===== src/rtl/alu_sequencer.sv =====
// alu_sequencer: fetch/decode/execute sequencer for the 4-bit core.
// Fetches instruction bytes over a req/ack ROM handshake, detects 2-byte
// commands, drives the external combinational ALU and commits results to
// acc, cy, pc or the index register file.
// Optional macro ACC_GROUP_EN: enables F-group accumulator ops (CLB, CLC, IAC, CMC, STC).
// All outputs are registered; ALU and register-file controls are set up on
// the transition into EXEC so they are stable for the whole EXEC cycle.
module alu_sequencer #(
    localparam int unsigned AW = 12,
    localparam int unsigned DW = 4,
    localparam int unsigned BW = 8,
    parameter logic [AW-1:0] PC_RESET = 12'h000
) (
    input  logic          clk,
    input  logic          rst,
    input  logic          run,
    output logic          romReq,
    output logic [AW-1:0] romAddr,
    input  logic          romAck,
    input  logic [BW-1:0] romData,
    output logic [DW-1:0] regAddr,
    input  logic [DW-1:0] regRdata,
    output logic          regWe,
    output logic [DW-1:0] regWdata,
    output logic [DW-1:0] aluOp,
    output logic [DW-1:0] aluAccIn,
    output logic [DW-1:0] aluOpa,
    output logic          aluCarryIn,
    input  logic [DW-1:0] aluResult,
    input  logic          aluCarry,
    output logic [DW-1:0] acc,
    output logic          cy,
    output logic [AW-1:0] pc,
    output logic          instrDone
);

    localparam logic [DW-1:0] ALU_NOP = 4'h0;
    localparam logic [DW-1:0] ALU_ADD = 4'h8;
    localparam logic [DW-1:0] ALU_SUB = 4'h9;
    localparam logic [DW-1:0] ALU_LDM = 4'hD;

    localparam logic [DW-1:0] OPR_INC = 4'h6;
    localparam logic [DW-1:0] OPR_JUN = 4'h4;
    localparam logic [DW-1:0] OPR_ADD = 4'h8;
    localparam logic [DW-1:0] OPR_SUB = 4'h9;
    localparam logic [DW-1:0] OPR_LD  = 4'hA;
    localparam logic [DW-1:0] OPR_XCH = 4'hB;
    localparam logic [DW-1:0] OPR_LDM = 4'hD;
`ifdef ACC_GROUP_EN
    localparam logic [DW-1:0] OPR_FGRP = 4'hF;
    localparam logic [DW-1:0] F_CLB    = 4'h0;
    localparam logic [DW-1:0] F_CLC    = 4'h1;
    localparam logic [DW-1:0] F_IAC    = 4'h2;
    localparam logic [DW-1:0] F_CMC    = 4'h3;
    localparam logic [DW-1:0] F_STC    = 4'hA;
`endif

    typedef enum logic [1:0] {
        S_FETCH1 = 2'd0,
        S_DECODE = 2'd1,
        S_FETCH2 = 2'd2,
        S_EXEC   = 2'd3
    } state_t;

    state_t        r_state,        w_state;
    logic [BW-1:0] r_ir,           w_ir;
    logic [BW-1:0] r_ir2,          w_ir2;
    logic [DW-1:0] r_acc,          w_acc;
    logic          r_cy,           w_cy;
    logic [AW-1:0] r_pc,           w_pc;
    logic          r_rom_req,      w_rom_req;
    logic [DW-1:0] r_reg_addr,     w_reg_addr;
    logic          r_reg_we,       w_reg_we;
    logic [DW-1:0] r_reg_wdata,    w_reg_wdata;
    logic [DW-1:0] r_alu_op,       w_alu_op;
    logic [DW-1:0] r_alu_acc_in,   w_alu_acc_in;
    logic [DW-1:0] r_alu_opa,      w_alu_opa;
    logic          r_alu_carry_in, w_alu_carry_in;
    logic          r_instr_done,   w_instr_done;

    logic [DW-1:0] w_opr;
    logic [DW-1:0] w_opa;
    logic          w_ack;
    logic          w_two_byte;
    logic          w_setup;

    assign w_opr = r_ir[7:4];
    assign w_opa = r_ir[3:0];
    // Only an ack that answers an outstanding request is honoured.
    assign w_ack = romAck & r_rom_req;

    // Length decode: JCN, JUN, JMS, ISZ and FIM (OPA[0]=0) carry a second byte.
    always_comb begin
        w_two_byte = 1'b0;
        case (w_opr)
            4'h1, 4'h4, 4'h5, 4'h7: w_two_byte = 1'b1;
            4'h2:                   w_two_byte = ~w_opa[0];
            default:                w_two_byte = 1'b0;
        endcase
    end

    // Next-state, datapath commit and registered-output lookahead.
    always_comb begin
        w_state        = r_state;
        w_ir           = r_ir;
        w_ir2          = r_ir2;
        w_acc          = r_acc;
        w_cy           = r_cy;
        w_pc           = r_pc;
        w_rom_req      = 1'b0;
        w_reg_addr     = r_reg_addr;
        w_reg_we       = 1'b0;
        w_reg_wdata    = r_reg_wdata;
        w_alu_op       = ALU_NOP;
        w_alu_acc_in   = r_acc;
        w_alu_opa      = w_opa;
        w_alu_carry_in = r_cy;
        w_instr_done   = 1'b0;
        w_setup        = 1'b0;

        case (r_state)
            S_FETCH1: begin
                w_rom_req = run;
                if (w_ack) begin
                    w_ir       = romData;
                    w_reg_addr = romData[3:0];
                    w_pc       = r_pc + AW'(1);
                    w_rom_req  = 1'b0;
                    w_state    = S_DECODE;
                end
            end
            S_DECODE: begin
                if (w_two_byte) begin
                    w_rom_req = 1'b1;
                    w_state   = S_FETCH2;
                end else begin
                    w_setup = 1'b1;
                    w_state = S_EXEC;
                end
            end
            S_FETCH2: begin
                w_rom_req = 1'b1;
                if (w_ack) begin
                    w_ir2     = romData;
                    w_pc      = r_pc + AW'(1);
                    w_rom_req = 1'b0;
                    w_setup   = 1'b1;
                    w_state   = S_EXEC;
                end
            end
            S_EXEC: begin
                w_rom_req = run;
                w_state   = S_FETCH1;
                case (w_opr)
                    OPR_ADD, OPR_SUB: begin
                        w_acc = aluResult;
                        w_cy  = aluCarry;
                    end
                    OPR_LDM:         w_acc = aluResult;
                    OPR_LD, OPR_XCH: w_acc = regRdata;
                    OPR_JUN:         w_pc  = {w_opa, r_ir2};
`ifdef ACC_GROUP_EN
                    OPR_FGRP: begin
                        case (w_opa)
                            F_CLB: begin
                                w_acc = '0;
                                w_cy  = 1'b0;
                            end
                            F_CLC: w_cy = 1'b0;
                            F_IAC: begin
                                w_acc = aluResult;
                                w_cy  = aluCarry;
                            end
                            F_CMC: w_cy = ~r_cy;
                            F_STC: w_cy = 1'b1;
                            default: ;
                        endcase
                    end
`endif
                    default: ;
                endcase
            end
            default: w_state = S_FETCH1;
        endcase

        // Set up ALU operands and register-file write for the coming EXEC cycle.
        if (w_setup) begin
            w_instr_done = 1'b1;
            case (w_opr)
                OPR_ADD: begin
                    w_alu_op  = ALU_ADD;
                    w_alu_opa = regRdata;
                end
                OPR_SUB: begin
                    w_alu_op  = ALU_SUB;
                    w_alu_opa = regRdata;
                end
                OPR_LDM: w_alu_op = ALU_LDM;
                OPR_XCH: begin
                    w_reg_we    = 1'b1;
                    w_reg_wdata = r_acc;
                end
                OPR_INC: begin
                    // Write data equals the ALU ADD result for regRdata + 1, cin = 0.
                    w_alu_op       = ALU_ADD;
                    w_alu_acc_in   = regRdata;
                    w_alu_opa      = DW'(1);
                    w_alu_carry_in = 1'b0;
                    w_reg_we       = 1'b1;
                    w_reg_wdata    = regRdata + DW'(1);
                end
`ifdef ACC_GROUP_EN
                OPR_FGRP: begin
                    if (w_opa == F_IAC) begin
                        w_alu_op       = ALU_ADD;
                        w_alu_opa      = DW'(1);
                        w_alu_carry_in = 1'b0;
                    end
                end
`endif
                default: ;
            endcase
        end
    end

    // State and datapath registers; reset abandons any instruction in flight.
    always_ff @(posedge clk or posedge rst) begin
        if (rst) begin
            r_state        <= S_FETCH1;
            r_ir           <= '0;
            r_ir2          <= '0;
            r_acc          <= '0;
            r_cy           <= 1'b0;
            r_pc           <= PC_RESET;
            r_rom_req      <= 1'b0;
            r_reg_addr     <= '0;
            r_reg_we       <= 1'b0;
            r_reg_wdata    <= '0;
            r_alu_op       <= ALU_NOP;
            r_alu_acc_in   <= '0;
            r_alu_opa      <= '0;
            r_alu_carry_in <= 1'b0;
            r_instr_done   <= 1'b0;
        end else begin
            r_state        <= w_state;
            r_ir           <= w_ir;
            r_ir2          <= w_ir2;
            r_acc          <= w_acc;
            r_cy           <= w_cy;
            r_pc           <= w_pc;
            r_rom_req      <= w_rom_req;
            r_reg_addr     <= w_reg_addr;
            r_reg_we       <= w_reg_we;
            r_reg_wdata    <= w_reg_wdata;
            r_alu_op       <= w_alu_op;
            r_alu_acc_in   <= w_alu_acc_in;
            r_alu_opa      <= w_alu_opa;
            r_alu_carry_in <= w_alu_carry_in;
            r_instr_done   <= w_instr_done;
        end
    end

    assign romReq     = r_rom_req;
    assign romAddr    = r_pc;
    assign regAddr    = r_reg_addr;
    assign regWe      = r_reg_we;
    assign regWdata   = r_reg_wdata;
    assign aluOp      = r_alu_op;
    assign aluAccIn   = r_alu_acc_in;
    assign aluOpa     = r_alu_opa;
    assign aluCarryIn = r_alu_carry_in;
    assign acc        = r_acc;
    assign cy         = r_cy;
    assign pc         = r_pc;
    assign instrDone  = r_instr_done;

endmodule

===== config.mk =====
export PLATFORM = ihp-sg13g2
export DESIGN_NAME = alu_sequencer
export DESIGN_NICKNAME = d
export VERILOG_FILES = /design/src/rtl/alu_sequencer.sv
export SDC_FILE = /design/constraint.sdc
export NUM_CORES = 1
export LEC_CHECK = 0
export BUFFER_PORTS_ARGS = -buffer_cell sg13g2_buf_2
export CORE_MARGIN = 22
export CORE_UTILIZATION = 53
export CTS_CLUSTER_DIAMETER = 200
export DETAILED_ROUTE_END_ITERATION = 7
export PLACE_DENSITY = 0.91
export SLEW_MARGIN = 20
export SYNTH_ARGS = -nofsm -noshare
export SYNTH_HDL_FRONTEND = slang
export SYNTH_SLANG_ARGS = --single-unit

===== constraint.sdc =====
create_clock -name clk -period 1.7 [get_ports clk]
set_input_delay 0.34 -clock clk [delete_from_list [all_inputs] [get_ports clk]]
set_output_delay 0.34 -clock clk [all_outputs]
set_load 0.02 [all_outputs]

==> out/qor.csv, run 1 <==
metric,value,unit
start_kind,flip-flop,
die-area,19380,um2
rows,25,
tightestPinTransition,432.5,ps
power_frac_comb,34.4,%
gr-total-overflow,0,
clock_sinks,54,
r2r-end,regWdata[1]$_DFFE_PP0P_,
drc,0,
cts_resized,0,
yosys_warnings,1,
required,1820,ps
regToRegSetupSlack,360,ps
top_layer,Metal4,
die_h,139.2,um
clock.fmax,0.7446,GHz
finalCriticalPeriod,1343,ps
hpwl,7947,um
metal2_length,5340,um
p_sw,1543,uW
seq_power_share,56.4,%
synth_top_area_share,55.08,%
num-nets-final,372,
start_util,53.47,%
syn_nets,291,
min_from,romData[6],
cp-end-kind,flip-flop,
cp.arrival,1460,ps
synthCells,270,
drive_gt1_share,24.79,%
h-tree-depth,3,
cts_setup_buffers,0,
fanout_violations,0,
hp-class,primary input to flip-flop,
slew_headroom,82.75,%
synth_common_cells,"dfrbpq_1, nor2_1, mux2_1",
grt_first_pass_wirelength,14860,um
finalCritPeriodShare,79.00,%
ys.flop_type,dfrbpq_1,
ir_drop,6636,uV
finalSetupViolCount,0,
n_antenna_cell,0,
cts.hold.buffers_added,0,
synth_top_area_cell,dfrbpq_1,
critPathMaxFanout,6,
die_x,139.2,um
drt-initial-drc-count,154,
wl,9742,um
grt_pass1_vias,2171,
rsz0062_at_grt,no,
via_per_inst,6.182,
tritoncts,built,
leakage,0.2446,uW
worst_r2r_path_depth,5,
wl_metal3,4082,um
portBuffers,72,
place_congestion,0.5342,
finalSetupTns,0,ps
place_inst,340,
skew,3.600,ps
areaGrowthSynthToFinish,15.87,%
syn_area,4803,um2
synthTopCellsByArea,"dfrbpq_1, mux2_1, nor2_1",
wl_metal4,318,um
synth_cell_types,32,
stdcell_area,5565,um2
drv_slew,0,
ant_nets,0,
r2r_start,r_ir[5]$_DFFE_PP0P_,
routedWlPerCell,27.75,um
finalHoldViolCount,0,
synth_area_per_cell,17.79,um2
synth_most_common_cell,dfrbpq_1,
crit_type,flip-flop to flip-flop,
p_sw_share,31.05,%
ys_seq_area_share,55.08,%
clockPowerShare,9.2,%
cts_buffer_depth,2,
clk_latency,230,ps
core,8981,um2
min_path_cells,3,
clk_pin_slew,50,ps
cap_violations,0,
taps,0,
ys_seq_elements,54,
cts-root-buf,buf_4,
route.vias.total,2170,
place_area,5423,um2
cell_internal_pwr,3426,uW
status,"complete, no violations",
design.portCount,74,
grt_max_degree,9,
final-instance-count-excl-fill,351,
antenna_found_initial,0,
track_usage,6.947,%
drt_first_pass_iters,4,
numCtsBuffers,9,
power_density,893.1,nW/um2
hold_end,r_ir[6]$_DFFE_PP0P_,
cells by family after synthesis:
group,share of synthesized area [%]
other cells,0.1511
flops,55.08
compound gates,10.35
mux,8.689
xor+xnor,1.209
simple gates,18.74
buf+inv,5.780
final cells by class:
class / instances / area [um2]
timing repair buffer: 96 / 827.4
fill: 468 / 3417
inverter: 13 / 70.76
multi-input combinational: 176 / 1872
clock buffer: 9 / 130.6
clock inverter: 2 / 10.89
sequential: 54 / 2645
tie: 1 / 7.258
flip-flops by register name, summed over array words and instances (netlist names), 2 cells and up:
| register | cells |
|---|---|
| pc | 12 |
| aluOp | 3 |
| r_state | 2 |
| acc | 4 |
| regWdata | 4 |
| aluOpa | 4 |
| aluAccIn | 4 |
| r_ir2 | 8 |
| r_ir | 8 |
per-stage QoR:
step	power [uW]	util, %	worst slack, ps	hold WS, ps
global placement	4470	60.38	413.8	285.9
floorplan	3915	-	206.4	279.0
detailed placement	4558	60.38	339.6	287.7
finish	4970	61.96	357.0	279.1
CTS	5010	61.96	369.0	269.1
global route	5229	61.96	264.4	256.9
layer usage:
layer	global-route usage, %	vias up
Metal1	-	1120
Metal5	0	-
Metal2	18.65	974
Metal4	0	0
Metal3	10.22	76
power groups by stage:
stage / Clock [uW] / Sequential, uW / Combinational [uW]
after floorplan: 0 / 2930 / 981
after global placement: 0 / 2810 / 1660
after detailed placement: 0 / 2830 / 1730
after CTS: 471 / 2810 / 1730
after global routing: 514 / 2860 / 1860
final: 458 / 2800 / 1710
critical path: stages, from the launching register on:
cell,delay [ps]
dfrbpq_1,250
inv_1,130
a221oi_1,280
a21oi_2,200
nor2_2,180
mux2_1,190
worst max path at each step:
stage	startpoint	endpoint	slack (ps)	cells past startpoint
after floorplan	rst	acc[0]$_DFFE_PP0P_	210	1
after global placement	romAck	regWdata[1]$_DFFE_PP0P_	410	6
after detailed placement	romAck	aluAccIn[1]$_DFF_PP0_	340	5
after CTS	r_ir[5]$_DFFE_PP0P_	regWdata[1]$_DFFE_PP0P_	370	5
after global routing	r_ir[7]$_DFFE_PP0P_	pc[4]$_DFFE_PP0P_	260	6
final	r_ir[5]$_DFFE_PP0P_	regWdata[1]$_DFFE_PP0P_	360	5
placed cells by master, fill, tap and decap left out, types with 2 or more instances in the layout:
cell	n
buf_2	72
dfrbpq_1	54
nor2_1	34
buf_1	24
mux2_1	23
o21ai_1	17
a21oi_1	17
inv_1	15
nand2_1	12
nor3_1	11
buf_4	9
and2_1	8
nor2b_1	6
a221oi_1	6
a21o_1	6
nand2b_1	5
nand4_1	5
nand3_1	5
nor4_1	4
xor2_1	3
nand3b_1	2
nor2_2	2
and3_1	2
Note: power is estimated with default switching activity, not from simulation.
==> inputs of run 2 (changes only) <==
--- a/config.mk
+++ b/config.mk
@@ -7,10 +7,10 @@
 export LEC_CHECK = 0
 export BUFFER_PORTS_ARGS = -buffer_cell sg13g2_buf_2
 export CORE_MARGIN = 22
-export CORE_UTILIZATION = 53
+export CORE_UTILIZATION = 48
 export CTS_CLUSTER_DIAMETER = 200
 export DETAILED_ROUTE_END_ITERATION = 7
-export PLACE_DENSITY = 0.91
+export PLACE_DENSITY = 0.87
 export SLEW_MARGIN = 20
 export SYNTH_ARGS = -nofsm -noshare
 export SYNTH_HDL_FRONTEND = slang
==> constraint.sdc (replaced) <==
create_clock -name clk -period 1.1 [get_ports clk]
set_input_delay 0.22 -clock clk [delete_from_list [all_inputs] [get_ports clk]]
set_output_delay 0.22 -clock clk [all_outputs]
set_load 0.02 [all_outputs]
==> run 2 against run 1 <==
  * The flow now finishes with violations (negative setup slack)
  * Maximum frequency is 21% higher
  * Largest cell class unchanged
  * Die area grew 7.1%
  * Critical path type unchanged
  * Final cell count up 13%
  * Global-route usage shrank 0.18 points
  * Sequential cell count is the same
==> out/qor.csv, run 2 (synthesized netlist as in run 1, its figures left out) <==
metric,value,unit,change
slew_headroom,91.16,%,was 82.75%
gr-total-overflow,0,,unchanged
grt_first_pass_wirelength,15650,um,was 14860 um
finalSetupViolCount,3,,was 0
finalSetupTns,-9.584,ps,was 0 ps
ant_nets,0,,unchanged
cts_buffer_depth,2,,unchanged
clk_pin_slew,50,ps,about the same
design.portCount,74,,unchanged
cp-end-kind,flip-flop,,unchanged
tritoncts,built,,unchanged
hpwl,8381,um,was 7947 um
min_from,romData[3],,was romData[6]
portBuffers,72,,unchanged
rsz0062_at_grt,yes,,was no
die_h,144.0,um,was 139.2 um
route.vias.total,2360,,was 2170
routedWlPerCell,26.63,um,was 27.75 um
r2r_start,r_state[0]$_DFFE_PP0P_,,was r_ir[5]$_DFFE_PP0P_
die_x,144.0,um,was 139.2 um
place_congestion,0.5272,,was 0.5342
cts-root-buf,buf_4,,unchanged
skew,6.925,ps,was 3.600 ps
die-area,20740,um2,was 19380 um2
clockPowerShare,9.5,%,was 9.2%
cap_violations,0,,unchanged
largest_reg_flops,12,,unchanged
finalHoldViolCount,0,,unchanged
clock_sinks,54,,unchanged
p_sw,2554,uW,was 1543 uW
cell_internal_pwr,5579,uW,was 3426 uW
clk_latency,230,ps,about the same
post-place-ws,-7.141,ps,was 339.6 ps
track_usage,6.765,%,was 6.947%
core,9812,um2,was 8981 um2
num-nets-final,412,,was 372
antenna_found_initial,0,,unchanged
seq_power_share,52.2,%,was 56.4%
crit_type,flip-flop to flip-flop,,unchanged
areaGrowthSynthToFinish,24.63,%,was 15.87%
drive_gt1_share,29.04,%,was 24.79%
required,1220,ps,was 1820 ps
fin_ws,-6.396,ps,was 357.0 ps
grt_pass1_vias,2347,,was 2171
start_kind,flip-flop,,unchanged
numCtsBuffers,9,,unchanged
violations,negative setup slack,,
start_util,48.95,%,was 53.47%
mostFrequentLayoutCell,buf_2,,unchanged
h-tree-depth,3,,unchanged
rows,26,,was 25
final_cell_mix,"buf_2, buf_1, dfrbpq_1",,"was buf_2, dfrbpq_1, nor2_1"
ir_drop,11350,uV,was 6636 uV
finalCritPeriodShare,100.6,%,was 79.00%
cp.arrival,1220,ps,was 1460 ps
drv_slew,0,,unchanged
status,"finished, violations left",,"was complete, no violations"
drc,0,,unchanged
critPathMaxFanout,6,,unchanged
drt-initial-drc-count,181,,was 154
tightestPinTransition,221.8,ps,was 432.5 ps
p_sw_share,31.40,%,was 31.05%
drt_first_pass_iters,4,,unchanged
leakage,0.2834,uW,was 0.2446 uW
totalPowerFinal,8133,uW,was 4970 uW
grt_max_degree,9,,unchanged
fanout_violations,0,,unchanged
taps,0,,unchanged
n_antenna_cell,0,,unchanged
wl,10550,um,was 9742 um
clock.fmax,0.9038,GHz,was 0.7446 GHz
place_inst,370,,was 340
hp-class,primary input to flip-flop,,unchanged
via_per_inst,5.960,,was 6.182
final-instance-count-excl-fill,396,,was 351
power_frac_comb,38.3,%,was 34.4%
startpoint,r_state[0]$_DFFE_PP0P_,,was r_ir[5]$_DFFE_PP0P_
cts.hold.buffers_added,0,,unchanged
finalCriticalPeriod,1106,ps,was 1343 ps
power_density,1359,nW/um2,was 893.1 nW/um2
## run 2: final timing paths
path,to,slack (ps),cells after the start
max,aluOpa[2]$_DFF_PP0_,-6,6
min,r_ir2[3]$_DFFE_PP0P_,160,3
max reg2reg,aluOpa[2]$_DFF_PP0_,-6,6
min reg2reg,aluCarryIn$_DFF_PP0_,310,1
max in group asynchronous,aluOp[3]$_DFF_PP0_,540,4
min in group asynchronous,pc[5]$_DFFE_PP0P_,260,2
## run 2: what timing repair did
action                     4_1_cts  5_1_grt
pin swaps                        1       15
setup buffers                    0       10
gates resized for setup          0       11
setup endpoints to repair        1       31
## run 2: power by group through the flow
stage	registers [uW]	clock network (uW)	logic, uW
finish	4240	773	3120
global route	4310	864	3380
floorplan	4550	0	1520
CTS	4250	791	3030
global placement	4260	0	2910
detailed placement	4280	0	3020
## run 2: layout make-up
class | instances | area, um2
clock inverter | 2 | 10.89
timing repair buffer | 136 | 1170
clock buffer | 14 | 166.9
multi-input combinational | 176 | 1898
inverter | 13 | 74.39
tie | 1 | 7.258
sequential | 54 | 2658
fill | 469 | 3827
## run 2: stage by stage
stage | utilization [%] | area [um2] | hold slack (ps)
after floorplan | - | 4815 | 279.0
after global placement | 58.06 | 5697 | 280.9
after detailed placement | 58.06 | 5697 | 303.0
after CTS | 59.87 | 5875 | 144.5
after global routing | 61.00 | 5986 | 142.6
final | 61.00 | 5986 | 157.4
## run 2: metal layers
| layer | vias up | routed length [um] | GRT usage, % |
|---|---|---|---|
| Metal5 | - | 24 | 0 |
| Metal4 | 3 | 509 | 0.2208 |
| Metal3 | 82 | 4349 | 10.33 |
| Metal2 | 1066 | 5664 | 17.42 |
| Metal1 | 1209 | - | - |
## run 2: critical path, cell delays in order (launching register included)
cell and delay [ps]:
dfrbpq_2 210, nand3b_1 180, buf_2 130, o21ai_1 110
o21ai_1 140, and2_1 120, a21o_1 110
==> inputs of run 3 (changes only) <==
--- a/config.mk
+++ b/config.mk
@@ -11,6 +11,7 @@
 export CTS_CLUSTER_DIAMETER = 200
 export DETAILED_ROUTE_END_ITERATION = 7
 export PLACE_DENSITY = 0.87
+export SETUP_SLACK_MARGIN = 0.4
 export SLEW_MARGIN = 20
 export SYNTH_ARGS = -nofsm -noshare
 export SYNTH_HDL_FRONTEND = slang
==> run 3 against run 2 <==
  * The run still ends with negative setup slack unresolved
  * Routed wire length rose by 56%
  * Sequential power rose by 7.5%
  * Worst hold slack got worse by 15 ps
  * Combinational power rose by 96%
  * Worst setup slack got worse by 140 ps
  * Via count rose by 29%
  * Utilization rose by 20 points
  * Register-to-register slack got worse by 140 ps
  * Sequential cell count did not move
  * Die area did not move
  * First-iteration DRC count rose by 77%
==> out/qor.csv, run 3 (synthesized netlist as in run 1, its figures left out) <==
metric,value,unit,change
power_frac_comb,53.4,%,was 38.3%
tritoncts,built,,unchanged
antenna_found_initial,0,,unchanged
finalSetupTns,-2373,ps,was -9.584 ps
start_util,48.95,%,unchanged
track_usage,8.683,%,was 6.765%
seq_power_share,39.7,%,was 52.2%
p_sw,3577,uW,was 2554 uW
cts.hold.buffers_added,0,,unchanged
required,1230,ps,was 1220 ps
cts-root-buf,buf_4,,unchanged
route.vias.total,3049,,was 2360
cts_buffer_depth,2,,unchanged
fanout_violations,0,,unchanged
clockPowerShare,6.9,%,was 9.5%
power_density,1434,nW/um2,was 1359 nW/um2
mostFrequentLayoutCell,buf_1,,was buf_2
leakage,0.2292,uW,was 0.2834 uW
clock_sinks,54,,unchanged
ant_nets,0,,unchanged
tightestPinTransition,269.6,ps,was 221.8 ps
areaGrowthSynthToFinish,66.49,%,was 24.63%
gr-total-overflow,0,,unchanged
violations,negative setup slack,,unchanged
status,"finished, violations left",,unchanged
num-nets-final,468,,was 412
start_kind,flip-flop,,unchanged
h-tree-depth,3,,unchanged
grt_pass1_vias,2676,,was 2347
grt_max_degree,9,,unchanged
hp-class,primary input to flip-flop,,unchanged
routedWlPerCell,36.55,um,was 26.63 um
fin_ws,-150.3,ps,was -6.396 ps
finalCritPeriodShare,113.7,%,was 100.6%
wl,16410,um,was 10550 um
place_inst,358,,was 370
critPathMaxFanout,4,,was 6
core,9812,um2,unchanged
numCtsBuffers,9,,unchanged
cp.arrival,1380,ps,was 1220 ps
place_congestion,0.5216,,was 0.5272
drt-initial-drc-count,320,,was 181
drive_gt1_share,48.11,%,was 29.04%
slew_headroom,89.25,%,was 91.16%
finalHoldViolCount,0,,unchanged
via_per_inst,6.791,,was 5.960
cell_internal_pwr,7890,uW,was 5579 uW
drv_slew,0,,unchanged
final-instance-count-excl-fill,449,,was 396
largest_reg_flops,12,,unchanged
n_fill_cell,270,,was 469
clock.fmax,0.7998,GHz,was 0.9038 GHz
clk_latency,250,ps,was 230 ps
finalCriticalPeriod,1250,ps,was 1106 ps
p_sw_share,31.19,%,was 31.40%
grt_first_pass_wirelength,19970,um,was 15650 um
cp-end-kind,flip-flop,,unchanged
die_h,144.0,um,unchanged
cap_violations,0,,unchanged
hpwl,8200,um,was 8381 um
rows,26,,unchanged
rsz0062_at_grt,yes,,unchanged
n_antenna_cell,0,,unchanged
die-area,20740,um2,unchanged
final_cell_mix,"buf_1, buf_8, dfrbpq_2",,"was buf_2, buf_1, dfrbpq_1"
clk_pin_slew,50,ps,about the same
design.portCount,74,,unchanged
finalSetupViolCount,33,,was 3
skew,9.263,ps,was 6.925 ps
die_x,144.0,um,unchanged
crit_type,flip-flop to flip-flop,,unchanged
portBuffers,72,,unchanged
drt_first_pass_iters,4,,unchanged
taps,0,,unchanged
ir_drop,14080,uV,was 11350 uV
drc,0,,unchanged
run 3: timing repair:
item | 4_1_cts | 5_1_grt
setup endpoints to repair | 105 | 106
resized for setup | 115 | 63
setup buffers | 53 | 25
pin swaps | 26 | 12
run 3: final timing paths:
path,from,end,slack (ps),cells after the start
worst min register to register,r_ir2[0]$_DFFE_PP0P_,r_ir2[0]$_DFFE_PP0P_,340,1
min in group asynchronous,rst,acc[1]$_DFFE_PP0P_,200,2
worst max register to register,r_ir[7]$_DFFE_PP0P_,aluOpa[2]$_DFF_PP0_,-150,6
max in group asynchronous,rst,r_ir2[1]$_DFFE_PP0P_,560,4
worst max-delay path,r_ir[7]$_DFFE_PP0P_,aluOpa[2]$_DFF_PP0_,-150,6
worst min-delay path,romData[6],r_ir[6]$_DFFE_PP0P_,140,3
run 3: layout make-up:
class / count / area [um2] / area share (%)
flip-flops and latches: 54 / 2727 / 34.10
inverters: 13 / 87.09 / 1.089
clock buffers: 11 / 145.2 / 1.815
multi-input cells: 176 / 2034 / 25.44
repair buffers: 192 / 2985 / 37.33
clock inverters: 2 / 10.89 / 0.1361
tie cells: 1 / 7.258 / 0.09076
run 3: worst max-delay path, cell delays in order, from the launching register on:
cell,delay [ps]
dfrbpq_2,200
nand2b_1,130
nor3_1,250
buf_1,170
o21ai_1,140
and2_1,120
a21o_1,140
run 3: power by group through the flow:
stage / clock network, uW / registers [uW] / logic, uW
after floorplan: 0 / 4570 / 1610
after global placement: 0 / 4300 / 2910
after detailed placement: 0 / 4330 / 2990
after CTS: 750 / 4400 / 4650
after global routing: 874 / 4610 / 6370
final: 792 / 4560 / 6120
run 3: layer usage:
layer   global-route usage, %  up-vias  share of wire [%]  routed length [um]
Metal4                 0.6403        2                 10                1670
Metal2                  24.18     1474                 52                8494
Metal3                  11.62      254                 38                6224
Metal5                      0        -               0.12                  20
Metal1                      -     1319                  -                   -
run 3: through the flow:
step	area (um2)	util (%)	total power, uW	setup slack [ps]	hold WS, ps
4_1_cts	7174	73.11	9798	36.24	149.4
2_1_floorplan	4924	-	6179	-14.10	278.8
3_3_place_gp	5704	58.14	7208	29.22	293.5
3_5_place_dp	5704	58.14	7324	-23.67	303.0
6_report	7996	81.49	11470	-150.3	142.5
5_1_grt	7996	81.49	11850	-176.2	132.2
